[src/rtl/rvmem_axi_bridge.sv]
// rvmem_axi_bridge
//   Converts the RV32I core's valid/ready memory request stream into AXI4
//   master transactions. It supports INCR read bursts (line fills),
//   byte-masked single-beat writes and several outstanding transactions per
//   direction. Reads and writes never overlap on the bus. Traffic is gated
//   by a synchronised memory-calibration-done input.
//
// Ports
//   clock, reset          : system clock, asynchronous active-high reset
//   mem_init_done         : calibration complete (asynchronous to clock)
//   init_done, busy       : synchronised ready, any pending/outstanding work
//   req_*                 : core request channel (one holding register)
//   rsp_*                 : read data return (pass-through of AXI R)
//   wack_valid, wack_err  : write completion (pass-through of AXI B)
//   m_aw*, m_w*, m_b*     : AXI4 write address / data / response
//   m_ar*, m_r*           : AXI4 read address / data
module rvmem_axi_bridge #(
  parameter int ADDR_WIDTH     = 32,
  parameter int DATA_WIDTH     = 32,
  parameter int AXI_ADDR_WIDTH = 28,
  parameter int ID_WIDTH       = 4,
  parameter int AXI_ID         = 0,
  parameter int MAX_BURST      = 8,
  parameter int RD_OUTSTANDING = 4,
  parameter int WR_OUTSTANDING = 4,
  localparam int LEN_W         = (MAX_BURST > 1) ? $clog2(MAX_BURST) : 1,
  localparam int STRB_W        = DATA_WIDTH / 8
) (
  input  logic                      clock,
  input  logic                      reset,
  input  logic                      mem_init_done,
  output logic                      init_done,
  output logic                      busy,
  input  logic                      req_valid,
  output logic                      req_ready,
  input  logic                      req_we,
  input  logic [ADDR_WIDTH-1:0]     req_addr,
  input  logic [DATA_WIDTH-1:0]     req_wdata,
  input  logic [STRB_W-1:0]         req_wmask,
  input  logic [LEN_W-1:0]          req_len,
  output logic                      rsp_valid,
  input  logic                      rsp_ready,
  output logic [DATA_WIDTH-1:0]     rsp_data,
  output logic                      rsp_last,
  output logic                      rsp_err,
  output logic                      wack_valid,
  output logic                      wack_err,
  output logic [ID_WIDTH-1:0]       m_awid,
  output logic [AXI_ADDR_WIDTH-1:0] m_awaddr,
  output logic [7:0]                m_awlen,
  output logic [2:0]                m_awsize,
  output logic [1:0]                m_awburst,
  output logic                      m_awvalid,
  input  logic                      m_awready,
  output logic [DATA_WIDTH-1:0]     m_wdata,
  output logic [STRB_W-1:0]         m_wstrb,
  output logic                      m_wlast,
  output logic                      m_wvalid,
  input  logic                      m_wready,
  input  logic [1:0]                m_bresp,
  input  logic                      m_bvalid,
  output logic                      m_bready,
  output logic [ID_WIDTH-1:0]       m_arid,
  output logic [AXI_ADDR_WIDTH-1:0] m_araddr,
  output logic [7:0]                m_arlen,
  output logic [2:0]                m_arsize,
  output logic [1:0]                m_arburst,
  output logic                      m_arvalid,
  input  logic                      m_arready,
  input  logic [DATA_WIDTH-1:0]     m_rdata,
  input  logic [1:0]                m_rresp,
  input  logic                      m_rlast,
  input  logic                      m_rvalid,
  output logic                      m_rready
);

  localparam int RD_CW = $clog2(RD_OUTSTANDING + 1);
  localparam int WR_CW = $clog2(WR_OUTSTANDING + 1);

  typedef enum logic [1:0] {S_IDLE, S_RD, S_WR} state_t;

  state_t                    state, state_next;
  logic                      sync_q;
  logic [RD_CW-1:0]          rd_out;
  logic [WR_CW-1:0]          wr_out;
  logic                      aw_done_q, w_done_q;
  logic [AXI_ADDR_WIDTH-1:0] addr_q;
  logic [DATA_WIDTH-1:0]     wdata_q;
  logic [STRB_W-1:0]         wmask_q;
  logic [LEN_W-1:0]          len_q;

  logic accept, pending, ordering_ok, counter_ok;
  logic aw_hs, w_hs, ar_hs, r_final, b_hs;

  // Upper address bits and the low response bits are intentionally dropped.
  logic unused_bits;
  assign unused_bits = ^{req_addr, m_rresp[0], m_bresp[0]};

  // Two-flop synchroniser for the calibration flag.
  always_ff @(posedge clock or posedge reset) begin
    if (reset) begin
      sync_q    <= 1'b0;
      init_done <= 1'b0;
    end else begin
      sync_q    <= mem_init_done;
      init_done <= sync_q;
    end
  end

  // Acceptance depends only on registered state plus the request direction;
  // req_valid never feeds back into req_ready.
  assign pending     = (state != S_IDLE);
  assign ordering_ok = req_we ? (rd_out == '0) : (wr_out == '0);
  assign counter_ok  = req_we ? (wr_out < WR_CW'(WR_OUTSTANDING))
                              : (rd_out < RD_CW'(RD_OUTSTANDING));
  assign req_ready   = init_done & ~pending & ordering_ok & counter_ok;
  assign accept      = req_valid & req_ready;

  assign aw_hs   = m_awvalid & m_awready;
  assign w_hs    = m_wvalid & m_wready;
  assign ar_hs   = m_arvalid & m_arready;
  assign r_final = m_rvalid & rsp_ready & m_rlast;
  assign b_hs    = m_bvalid;

  // FSM state register
  always_ff @(posedge clock or posedge reset) begin
    if (reset) state <= S_IDLE;
    else       state <= state_next;
  end

  // FSM next-state logic
  always_comb begin
    state_next = state;
    case (state)
      S_IDLE: if (accept) state_next = req_we ? S_WR : S_RD;
      S_RD:   if (ar_hs) state_next = S_IDLE;
      S_WR:   if ((aw_hs | aw_done_q) & (w_hs | w_done_q)) state_next = S_IDLE;
      default: state_next = S_IDLE;
    endcase
  end

  // FSM outputs: AW and W drop independently after their own handshake.
  always_comb begin
    m_arvalid = (state == S_RD);
    m_awvalid = (state == S_WR) & ~aw_done_q;
    m_wvalid  = (state == S_WR) & ~w_done_q;
  end

  // Holding register and per-channel handshake flags for the write.
  always_ff @(posedge clock or posedge reset) begin
    if (reset) begin
      addr_q    <= '0;
      wdata_q   <= '0;
      wmask_q   <= '0;
      len_q     <= '0;
      aw_done_q <= 1'b0;
      w_done_q  <= 1'b0;
    end else if (accept) begin
      addr_q    <= req_addr[AXI_ADDR_WIDTH-1:0];
      wdata_q   <= req_wdata;
      wmask_q   <= req_wmask;
      len_q     <= req_len;
      aw_done_q <= 1'b0;
      w_done_q  <= 1'b0;
    end else begin
      if (aw_hs) aw_done_q <= 1'b1;
      if (w_hs)  w_done_q  <= 1'b1;
    end
  end

  // Outstanding counters; simultaneous issue and completion cancel out.
  always_ff @(posedge clock or posedge reset) begin
    if (reset) begin
      rd_out <= '0;
      wr_out <= '0;
    end else begin
      case ({ar_hs, r_final})
        2'b10:   rd_out <= rd_out + RD_CW'(1);
        2'b01:   rd_out <= rd_out - RD_CW'(1);
        default: rd_out <= rd_out;
      endcase
      case ({aw_hs, b_hs})
        2'b10:   wr_out <= wr_out + WR_CW'(1);
        2'b01:   wr_out <= wr_out - WR_CW'(1);
        default: wr_out <= wr_out;
      endcase
    end
  end

  assign busy = pending | (rd_out != '0) | (wr_out != '0);

  assign m_arid    = ID_WIDTH'(AXI_ID);
  assign m_araddr  = addr_q;
  assign m_arlen   = 8'(len_q);
  assign m_arsize  = 3'($clog2(STRB_W));
  assign m_arburst = 2'b01;

  assign m_awid    = ID_WIDTH'(AXI_ID);
  assign m_awaddr  = addr_q;
  assign m_awlen   = 8'd0;
  assign m_awsize  = 3'($clog2(STRB_W));
  assign m_awburst = 2'b01;
  assign m_wdata   = wdata_q;
  assign m_wstrb   = wmask_q;
  assign m_wlast   = 1'b1;

  // Read and write returns are pure pass-throughs under the single ID.
  assign rsp_valid  = m_rvalid;
  assign m_rready   = rsp_ready;
  assign rsp_data   = m_rdata;
  assign rsp_last   = m_rlast;
  assign rsp_err    = m_rresp[1];
  assign m_bready   = 1'b1;
  assign wack_valid = m_bvalid;
  assign wack_err   = m_bresp[1];

endmodule
[config.mk]
export PLATFORM = asap7
export DESIGN_NAME = rvmem_axi_bridge
export DESIGN_NICKNAME = d
export VERILOG_FILES = /design/src/rtl/rvmem_axi_bridge.sv
export SDC_FILE = /design/constraint.sdc
export NUM_CORES = 1
export LEC_CHECK = 0
export ABC_AREA = 1
export BUFFER_PORTS_ARGS = -buffer_cell BUFx2_ASAP7_75t_R
export CAP_MARGIN = 5
export CORE_MARGIN = 0.5
export CORE_UTILIZATION = 48
export CORNER = WC
export CTS_BUF_LIST = BUFx8_ASAP7_75t_R
export DETAILED_ROUTE_END_ITERATION = 8
export HOLD_SLACK_MARGIN = 3.0
export PLACE_DENSITY = 0.9
export RECOVER_POWER = 100
export SYNTH_ARGS = -nofsm -noshare
export SYNTH_HDL_FRONTEND = slang
export SYNTH_SLANG_ARGS = --single-unit
[constraint.sdc]
# times in ps, capacitances in fF
create_clock -name clock -period 430 [get_ports clock]
set_clock_uncertainty 5 [all_clocks]
set_input_delay 21.5 -clock clock [delete_from_list [all_inputs] [get_ports clock]]
set_output_delay 21.5 -clock clock [all_outputs]
set_load 1 [all_outputs]
### After elaboration in Yosys (flattened, before gate mapping)

Cells that the tools add are included.
Widths: inputs -> output; s select.

| word-level totals | value |
|---|---|
| bits in latches | 0 |
| word-level logic and storage cells | 69 |
| input bits | 119 |
| memories kept | 0 |
| flip-flop bits (word level) | 79 |
| memory bits (read-only) | 0 |
| RAM bits | 0 |

| cells by class | value |
|---|---|
| eq/ne operators | 9 |
| reductions and logical operators | 11 |
| $mul | 0 |
| bitwise gates (word level) | 19 |
| div/mod/pow operators | 0 |
| add/sub/neg operators | 4 |
| shifts and indexed selects | 0 |
| multiplexer cells | 13 |
| $lt $le $gt $ge | 2 |

Operators with widths:

| cell | number |
|---|---|
| $and 1x1->1 | 12 |
| $pmux 3 s2 | 2 |
| $reduce_bool 2->1 | 5 |
| $mux 2 | 4 |
| $add 3x1->3 const B | 2 |
| $eq 2x1->1 const B | 3 |
| $eq 2x2->1 const B | 3 |
| $logic_not 3->1 | 2 |
| $lt 3x3->1 const B | 2 |
| $mux 1 | 6 |
| $pmux 2 s3 | 1 |
| $reduce_bool 3->1 | 2 |
| $sub 3x1->3 const B | 2 |
| $ne 2x2->1 const B | 2 |
| $or 1x1->1 | 4 |
| $not 1->1 | 3 |
| $reduce_and 3->1 | 1 |
| $logic_not 2->1 | 1 |
| $ne 2x1->1 const B | 1 |

### Logic depth before layout (Yosys ltp)

Gate-level depths: netlist (run 1).

| logic depth | value |
|---|---|
| word-level depth | 8 |
| gate-level depth with buffers | 9 |

### Least setup slack after synthesis (run 1)

No wires, ideal clock.

| path | value |
|---|---|
| path type | reg2reg |
| from | reg rd_out[1] |
| to | reg addr_q[20] (netlist: m_araddr[20]) |
| data arrival time | 373.2 ps |
| library setup time | 36.2 ps |
| cell stages (with the launch flop) | 9 |
| slack | 15.7 ps |
| path through | DFFASRHQNx1 NAND3x1 NOR2x1 OAI21x1 INVx2 NAND2x2 BUFx3 NAND2x1 OAI21x1 |

| on the way | value |
|---|---|
| cells in the longest elaborated chain, start to end | 5 |

Ends and longest elaborated chain:

| what | line | text |
|---|---|---|
| start: declaration | 84 | `logic [RD_CW-1:0] rd_out;` |
| start signal: assignment | 178 | `2'b10: rd_out <= rd_out + RD_CW'(1);` |
| start signal: assignment | 179 | `2'b01: rd_out <= rd_out - RD_CW'(1);` |
| start signal: assignment | 180 | `default: rd_out <= rd_out;` |
| parallel branches: the longest is 3 deep, another holds $lt 3x3->1 | - |  |
| $and 1x1->1 (*) | 116 | `assign req_ready = init_done & ~pending & ordering_ok & counter_ok;` |
| named net req_ready | 35 | `output logic req_ready,` |
| $and 1x1->1 (*) | 117 | `assign accept = req_valid & req_ready;` |
| end signal: assignment | 159 | `addr_q <= req_addr[AXI_ADDR_WIDTH-1:0];` |
| end: declaration | 87 | `logic [AXI_ADDR_WIDTH-1:0] addr_q;` |

Mark *: on every way through the listed nets, which the timed path passes.
A chain may end at the register's enable or synchronous reset.

### Worst setup path after layout (run 1)

| path | value |
|---|---|
| from | reg rd_out[2] |
| to | reg wdata_q[6] (netlist: m_wdata[6]) |

| on the way | value |
|---|---|
| cells in the longest elaborated chain, start to end | 5 |

Ends and longest elaborated chain:

| what | line | text |
|---|---|---|
| parallel branches: the longest is 3 deep, another holds $lt 3x3->1 | - |  |
| $and 1x1->1 (*) | 116 |  |
| $and 1x1->1 (*) | 117 |  |
| end signal: assignment | 160 | `wdata_q <= req_wdata;` |
| end: declaration | 88 | `logic [DATA_WIDTH-1:0] wdata_q;` |

Every way passes the cells marked *.

==> metrics, run 1 <==
share of layout cells above drive strength 1=0.420; post-synthesis cell count=543; Max FO, Critical Path=13; GRT Overall Usage=0.108; WL M2=425 um; DP Wirelength=899 um; outcome=finished, violations left; synthesized area=66.3 um^2; fillers=592; Post-synth top cells=INVx1, BUFx2, NAND2x1; M3 Resource Use GR=0.231; DIE AREA=163 um^2; CTS tree=built; Leak Pwr=987 nW; Worst setup EP type=flip-flop; Placer Congestion=0.546; worst-case clock buffer depth=2; Num Clock Sinks=79; io pins=291; Int Pwr=approximately 0.54 mW; Worst setup SP type=flip-flop; Area contributors post-synth=DFFASRHQNx1, OAI21x1, BUFx2; largest net degree at the start of global routing=41; CP max stage cell=DFFASRHQNx1; Die Width=~13 um; failing checks=max-slew violations; starting DRC count in detailed routing=between 60 and 70; GR Util M2=0.207; total number of vias=around 5,300; HP Class=in2reg; setup_tns=0 ps; Max Cap Violations=0; top cell type by total area after synthesis=DFFASRHQNx1; final net count=1,023; WP data required=470 ps; VDD IR max=4.36 mV; first-pass GRT wire length=between 2000 and 2500 um; part of the power in combinational logic=0.503; Synth Area per Inst=0.122 um^2; vias in the first global route=5,240; Initial Utilization=0.490; RSZ-0062 raised after global routing=no; Buf+Inv Stages, Crit Path=3; sequential fraction of the synthesis area=0.452; # port buffers=183; worst-path cell chain=NAND3x1 -> NOR2x1 -> OAI21x1 -> INVx2 -> NAND2x2 -> BUFx6f -> BUFx6f -> NAND2x1 -> OAI21x1; delay of the slowest cell on the worst path=roughly 110 ps; M4 wire length=142 um; Wirelength per Cell=1.39 um; crit path DAT=450 ps; final hold vios=0; Via density=~5.3; most used routing layer=M3; YS warnings=1; Detailed Route WL=1380 um; share of the synthesized area in the top cell type=0.452; Min Clock Period, post-route=about 410 ps; core region area=135 um^2; Switch Pwr=0.317 mW; H-Tree Depth=3; Final ANT Viol Nets=0; crit share post-route=0.954; actual slew at the worst max-slew pin=333 ps; critical path's top delay family=flip-flops; clock buffer count from CTS=9; Async S/R FF share, synth=1.00; Worst Setup Path Type=reg2reg; grt ovf=0; Seq pwr share=0.349; root buf cell=BUFx8; post-layout util=0.685; M3 wire length=702 um; Net Sw Frac=0.368; Finish-stage setup viols=0; most common cell in the netlist=INVx1; Clock Latency Late Sink=around 76 ps; pwr/cell area=9270 mW/mm^2; Pre-antenna DRT Iters=2; Layout area overhead=39.9%; Max Clock Freq=between 2000 and 2500 MHz; site row count=43; Slew Viols, Final=26; flops & latches, synth=between 70 and 80; Remaining DRCs=0; Worst-path clk slew=23 ps; GR Layer Usage M4=0.0353; WHS=7.10 ps; clock share of power=0.147; die height=between 10 and 15 um; Slew headroom=-0.0391; post-synth cell types=24; # diodes=0; Post-synth top flop=DFFASRHQNx1
-- kinds of logic (layout without fill, tap and decap cells) --
logic type                Yosys count  after routing  synth area share
AOI/OAI and AO/OA                  83             83             0.146
xor gates and xnor gates            5              5            0.0121
buffers and inverters             268            524             0.246
DFF                                79             79             0.452
other                               2            112           0.00132
and+or+nand+nor                   106            106             0.143
-- final timing paths --
| check | start | end | slack [ps] | depth (start not counted) |
|---|---|---|---|---|
| worst max-delay path | rd_out[2] | m_wdata[6] | 20 | 9 |
| worst min-delay path | req_we | state[1] | 7 | 4 |
| worst min register to register | sync_q | init_done | 60 | 1 |
| min in group asynchronous | reset | m_wdata[11] | 83 | 4 |
| max in group asynchronous | reset | m_araddr[20] | 88 | 5 |
| worst max register to register | rd_out[2] | m_wdata[6] | 20 | 9 |
-- area by class of cell --
type | count | area, um^2 | area share
sequential | 79 | 29.9 | 0.323
tie | 112 | 4.90 | 0.0528
tap | 86 | 2.51 | 0.0270
multi-input combinational | 194 | 20.0 | 0.215
clock inverter | 6 | 0.423 | 0.00456
clock buffer | 10 | 1.75 | 0.0189
timing repair buffer | 353 | 26.4 | 0.285
inverter | 155 | 6.81 | 0.0734
-- worst reg2reg max path, delay by kind of cell (launching register included) --
family	cells	stage delay [ps]
buf+inv	3	106
simple gates	4	112
flops	1	114
compound gates	2	44
-- layer usage --
layer  up-vias  share of wire
M1        2068              -
M2        2626           0.31
M3         414           0.51
M4         179           0.10
M5          22          0.078
M6           0         0.0029
M7           -              0
-- cell usage in the layout, fill, tap and decap left out, drive strengths merged --
master       n
BUF        363
INV        161
TIEHI       85
NAND2       82
DFFASRHQN   79
OAI21       75
TIELO       27
NOR2        11
AND3         6
XOR2         4
AND2         4
AO21         4
NAND3        2
XNOR2        1
OA21         1
AOI21        1
AOI211       1
AOI221       1
OR4          1
-- registers in the layout (all words and copies together) (netlist names) --
name and flops:
aw_done_q 1, init_done 1, len_q 3, m_araddr 28, m_wdata 32, m_wstrb 4
rd_out 3, state 2, sync_q 1, w_done_q 1, wr_out 3
-- metrics by stage --
step	area, um^2	total power, mW	worst slack, ps	cells
finish	92.8	0.860	20.0	995
floorplan	71.1	0.600	15.7	653
global route	92.8	0.896	1.17	995
detailed placement	80.2	0.711	12.0	834
CTS	92.7	0.855	10.8	992
global placement	80.2	0.704	17.7	834
-- power by group through the flow --
stage	Clock [mW]	Sequential (mW)	Combinational (mW)
3_5_place_dp	0	0.303	0.408
2_1_floorplan	0	0.305	0.295
4_1_cts	0.128	0.300	0.427
6_report	0.127	0.300	0.433
5_1_grt	0.134	0.304	0.458
3_3_place_gp	0	0.301	0.403
-- timing repair --
item	CTS	global route
hold endpoints to repair	94	1
setup buffers	0	2
hold buffers	142	1
resized for setup	0	0
endpoints found under the setup margin	0	45
Power figures use the tool's default switching activity.
==> run 2, diff against run 1 <==
--- a/config.mk
+++ b/config.mk
@@ -9,13 +9,14 @@
 export BUFFER_PORTS_ARGS = -buffer_cell BUFx2_ASAP7_75t_R
 export CAP_MARGIN = 5
 export CORE_MARGIN = 0.5
-export CORE_UTILIZATION = 48
+export CORE_UTILIZATION = 40
 export CORNER = WC
 export CTS_BUF_LIST = BUFx8_ASAP7_75t_R
 export DETAILED_ROUTE_END_ITERATION = 8
 export HOLD_SLACK_MARGIN = 3.0
-export PLACE_DENSITY = 0.9
+export PLACE_DENSITY = 0.78
 export RECOVER_POWER = 100
+export SLEW_MARGIN = 15
 export SYNTH_ARGS = -nofsm -noshare
 export SYNTH_HDL_FRONTEND = slang
 export SYNTH_SLANG_ARGS = --single-unit
==> metrics, run 2 (synthesis gave the netlist of run 1 again) <==
outcome=finished, violations left; failing checks=max-slew violations; Max Clock Freq=2430 MHz (-0.33%); Num Clock Sinks=79 (unchanged); CTS tree=built; Die Width=13.9 um (+8.8%); final hold vios=0 (unchanged); Via density=5.27 (-1.2%); CP max stage cell=DFFASRHQNx1; leading cell types in the layout, fill and taps excluded=BUFx2, INVx1, TIEHIx1; core region area=162 um^2 (+20%); Detailed Route WL=1360 um (-1.9%); # placed instances=845 (+1.3%); post-layout util=0.574 (-0.111); VDD IR max=2.22 mV (-49%); DP Wirelength=916 um (+1.9%); pwr/cell area=9280 mW/mm^2 (about the same); Wirelength per Cell=1.35 um (-2.7%); worst-path cell chain=NAND3x1 -> NOR2x1 -> OAI21x1 -> INVx2 -> NAND2x2 -> BUFx6f -> BUFx6f -> NAND2x1 -> OAI21x1; # port buffers=183 (unchanged); GRT Overall Usage=0.0888 (-0.0194); final net count=1,024 (+0.098%); most common cell after layout, fill and taps aside=BUFx2; clock buffer count from CTS=9 (unchanged); vias in the first global route=5,192 (-0.92%); starting DRC count in detailed routing=73 (+14%); Reg2Reg Depth=9 (unchanged); WP data required=470 ps (about the same); RSZ-0062 raised after global routing=no; Slew Viols, Final=43 (+65%); Placer Congestion=0.554 (+1.5%); Max FO, Critical Path=15 (+2); Pre-antenna DRT Iters=4 (+2); delay of the slowest cell on the worst path=110 ps (-3 ps); CP startpoint=wr_out[2]; Initial Utilization=0.408 (-0.0814); Worst setup EP type=flip-flop; Worst-path clk slew=23 ps (about the same); crit path DAT=452 ps (+2 ps); crit share post-route=0.957 (+0.00315); die height=13.9 um (+8.8%); M3 wire length=673 um (-4.1%); Leak Pwr=995 nW (+0.78%); Layout area overhead=40.6%; largest net degree at the start of global routing=43 (+4.9%); setup_tns=0 ps (unchanged); io pins=291 (unchanged); site row count=47 (+9.3%); Worst Setup Path Type=reg2reg; worst-case clock buffer depth=2 (unchanged); actual slew at the worst max-slew pin=588 ps (+255 ps); Min Clock Period, post-route=411 ps (+1.36 ps); post-CTS sizing=0 (unchanged); r2r startpoint=wr_out[2]; setup slack on the worst flop-to-flop path=19 ps (about the same); share of layout cells above drive strength 1=0.420 (unchanged); Finish-stage setup viols=0 (unchanged); total number of vias=5,290 (-0.36%); # diodes=0 (unchanged); WHS=7.16 ps (+0.0508 ps); max reg flops=32 (unchanged); Worst setup SP type=flip-flop; power after layout=0.865 mW (+0.60%); H-Tree Depth=3 (unchanged); Max Cap Violations=0 (unchanged); Slew headroom=-0.837 (-0.798); HP Class=in2reg; Final ANT Viol Nets=0 (unchanged); first-pass GRT wire length=2210 um (-2.8%); Remaining DRCs=0 (unchanged); root buf cell=BUFx8; WL M2=442 um (+4.0%); Clock Latency Late Sink=75 ps (about the same); crit path capture=m_wdata[10]; DIE AREA=193 um^2 (+18%); M4 wire length=133 um (-6.3%); grt ovf=0 (unchanged); Cell Count, Final, Fillers Out=1,003 (+0.80%); reg-to-reg critical path endpoint=m_wdata[10]
run 2: cell count changes in the layout (fill, tap and decap cells not counted):
| cell | change |
|---|---|
| INVx3 | -5 |
| BUFx3 | +4 |
| BUFx2 | -3 |
| BUFx4f | +2 |
| BUFx5 | -2 |
| BUFx8 | +2 |
| INVx2 | +1 |
| INVx4 | +1 |
run 2: area by class of cell:
| type | instances | area (um^2) |
|---|---|---|
| Sequential cell | 79 | 29.9 |
| Timing Repair Buffer | 354 | 26.6 |
| Multi-Input combinational cell | 194 | 20.0 |
| Tie cell | 112 | 4.90 |
| Fill cell | 788 | 69.2 |
| Clock buffer | 12 | 2.10 |
| Clock inverter | 3 | 0.204 |
| Tap cell | 94 | 2.74 |
| Inverter | 155 | 6.81 |
run 2: worst min-delay path by stage:
stage,startpoint,slack [ps],to,depth (start not counted)
after floorplan,mem_init_done,-2,sync_q,0
after global placement,mem_init_done,23,sync_q,1
after detailed placement,mem_init_done,23,sync_q,1
after CTS,m_awready,4,aw_done_q,3
after global routing,m_awready,4,aw_done_q,3
final,m_awready,7,aw_done_q,3
run 2: timing repair:
action                     in CTS  in global routing
setup endpoints to repair       0                 44
hold buffers                  141                  0
hold endpoints to repair      110                  0
setup buffers                   0                  2
run 2: layer usage:
metal,global-route usage,share of wire
M2,0.176,0.33
M3,0.180,0.50
M4,0.0310,0.098
M5,0.0475,0.076
M6,0.00445,0.0029
M7,0,0
run 2: critical path: cells and delay by family, from the launching register on:
kind	cells	cell delay [ps]
AOI/OAI and AO/OA	2	44
and+or+nand+nor	4	110
DFF	1	110
buffers and inverters	3	104
run 2: through the flow:
step	cell area [um^2]	setup slack, ps
after global routing	93.3	1.80
final	93.3	18.6
after CTS	93.2	8.70
after floorplan	71.1	15.7
after detailed placement	80.7	10.2
after global placement	80.7	14.7
run 2: where the power goes:
part           internal, mW  leakage [nW]  total (mW)  switching [mW]
clock                0.0756          42.4       0.134          0.0579
combinational         0.206           786       0.432           0.226
sequential            0.271           166       0.299          0.0281
total                 0.552           995       0.865           0.312
==> run 3, diff against run 2 <==
--- a/config.mk
+++ b/config.mk
@@ -6,9 +6,8 @@
 export NUM_CORES = 1
 export LEC_CHECK = 0
 export ABC_AREA = 1
-export BUFFER_PORTS_ARGS = -buffer_cell BUFx2_ASAP7_75t_R
+export BUFFER_PORTS_ARGS = -buffer_cell BUFx4_ASAP7_75t_R
 export CAP_MARGIN = 5
-export CORE_MARGIN = 0.5
 export CORE_UTILIZATION = 40
 export CORNER = WC
 export CTS_BUF_LIST = BUFx8_ASAP7_75t_R
==> metrics, run 3 (synthesis gave the netlist of run 1 again) <==
CP startpoint=rd_out[2]; fillers=803 (+1.9%); largest net degree at the start of global routing=43 (unchanged); Post-Place Cell Area=85.5 um^2 (+6.0%); max reg flops=32 (unchanged); final net count=997 (-2.6%); power after layout=0.929 mW (+7.4%); share of layout cells above drive strength 1=0.402 (-0.0182); VDD IR max=2.45 mV (+10%); DP Wirelength=1030 um (+12%); Initial Utilization=0.408 (unchanged); Pre-antenna DRT Iters=3 (-1); vias in the first global route=4,971 (-4.3%); # diodes=0 (unchanged); first-pass GRT wire length=2270 um (+2.4%); Design Area, Final=96.5 um^2 (+3.5%); pwr/cell area=9620 mW/mm^2 (+3.7%); # port buffers=183 (unchanged); Worst Hold Launch=req_addr[0]; leading cell types in the layout, fill and taps excluded=BUFx4, INVx1, BUFx2; io pins=291 (unchanged); Final WS setup=16.3 ps (-2.29 ps); Max FO, Critical Path=17 (+2); HP Class=in2reg; grt ovf=0 (unchanged); WHS=5.74 ps (-1.41 ps); total number of vias=5,126 (-3.1%); M4 wire length=156 um (+17%); site row count=47 (unchanged); Max Cap Violations=0 (unchanged); setup slack on the worst flop-to-flop path=16 ps (-2 ps); core region area=162 um^2 (unchanged); crit path DAT=453 ps (+2 ps); crit share post-route=0.962 (+0.00531); multi-input combinational cell area=20.0 um^2 (unchanged); GRT Overall Usage=0.0781 (-0.0108); Remaining DRCs=0 (unchanged); Placement Setup Slack=10.4 ps (+0.259 ps); Finish-stage setup viols=0 (unchanged); Cell Count, Final, Fillers Out=977 (-2.6%); Leak Pwr=1160 nW (+16%); Clock Latency Late Sink=76 ps (about the same); DIE AREA=221 um^2 (+15%); Worst Setup Path Type=reg2reg; Wirelength per Cell=1.44 um (+6.1%); Min Clock Period, post-route=414 ps (+2.29 ps); Worst-path clk slew=23 ps (about the same); actual slew at the worst max-slew pin=554 ps (-33.9 ps); Slew Viols, Final=43 (unchanged); WP data required=470 ps (about the same); failing checks=max-slew violations; # placed instances=838 (-0.83%); most common cell after layout, fill and taps aside=BUFx4; hold depth=4 (+1); die height=14.9 um (+7.2%); clock buffer count from CTS=9 (unchanged); H-Tree Depth=3 (unchanged); Die Width=14.9 um (+7.2%); Num Clock Sinks=79 (unchanged); post-CTS sizing=0 (unchanged); root buf cell=BUFx8; sequential cell area=29.9 um^2 (unchanged); CTS tree=built; Via density=5.25 (-0.52%); Worst setup SP type=flip-flop; outcome=finished, violations left; Max Clock Freq=2420 MHz (-0.55%); Final ANT Viol Nets=0 (unchanged); setup_tns=0 ps (unchanged); Worst setup EP type=flip-flop; Slew headroom=-0.732 (+0.106); reg-to-reg critical path endpoint=m_araddr[0]; post-layout util=0.594 (+0.0203); hold endpoint=m_araddr[0]; worst-case clock buffer depth=2 (unchanged); WL M2=466 um (+5.4%); final hold vios=0 (unchanged); r2r startpoint=rd_out[2]; Detailed Route WL=1400 um (+3.4%); M3 wire length=667 um (-0.89%); starting DRC count in detailed routing=54 (-26%); Placer Congestion=0.560 (+1.2%); Reg2Reg Depth=9 (unchanged); Layout area overhead=45.6%
==> run 3: cell count changes in the layout (fill, tap and decap cells not counted) <==
cell,previous run,this run
BUFx2,338,133
BUFx3,6,2
BUFx4,0,183
BUFx4f,2,1
INVx1,153,154
INVx3,0,1
INVx4,1,0
==> run 3: metal layers <==
layer / GRT usage / part of all wire / vias up
M1: - / - / 2016
M2: 0.153 / 0.33 / 2577
M3: 0.153 / 0.48 / 337
M4: 0.0370 / 0.11 / 174
M5: 0.0402 / 0.078 / 22
M6: 0.00287 / 0.0021 / 0
M7: 0 / 0 / -
==> run 3: worst max-delay path by stage <==
| stage | to |
|---|---|
| 4_1_cts | m_araddr[0] |
| 3_5_place_dp | m_araddr[0] |
| 6_report | m_araddr[0] |
| 3_3_place_gp | m_araddr[0] |
| 2_1_floorplan | m_araddr[20] |
| 5_1_grt | m_wdata[11] |
==> run 3: power by group <==
group          switching, mW  internal [mW]  total, mW  leakage (nW)
clock                 0.0588         0.0757      0.135          42.4
combinational          0.223          0.272      0.495           949
sequential            0.0277          0.271      0.299           166
==> run 3: area by class of cell <==
class                      instances  share of cell area
clock buffer                      12              0.0217
clock inverter                     4             0.00242
inverter                         155              0.0705
multi-input combinational        194               0.207
sequential                        79               0.310
tap                               94              0.0284
tie                              112              0.0507
timing repair buffer             327               0.309
==> run 3: timing repair <==
item	in CTS	in global routing
setup buffers	0	1
hold endpoints to repair	87	8
setup endpoints to repair	0	37
hold buffers	114	8
==> run 3: worst max-delay path: stages, from the launching register on <==
cell	delay (ps)
DFFASRHQNx1	111
NAND3x1	42
NOR2x1	25
OAI21x1	29
INVx2	22
NAND2x2	22
BUFx6f	35
BUFx6f	44
NAND2x1	25
OAI21x1	14
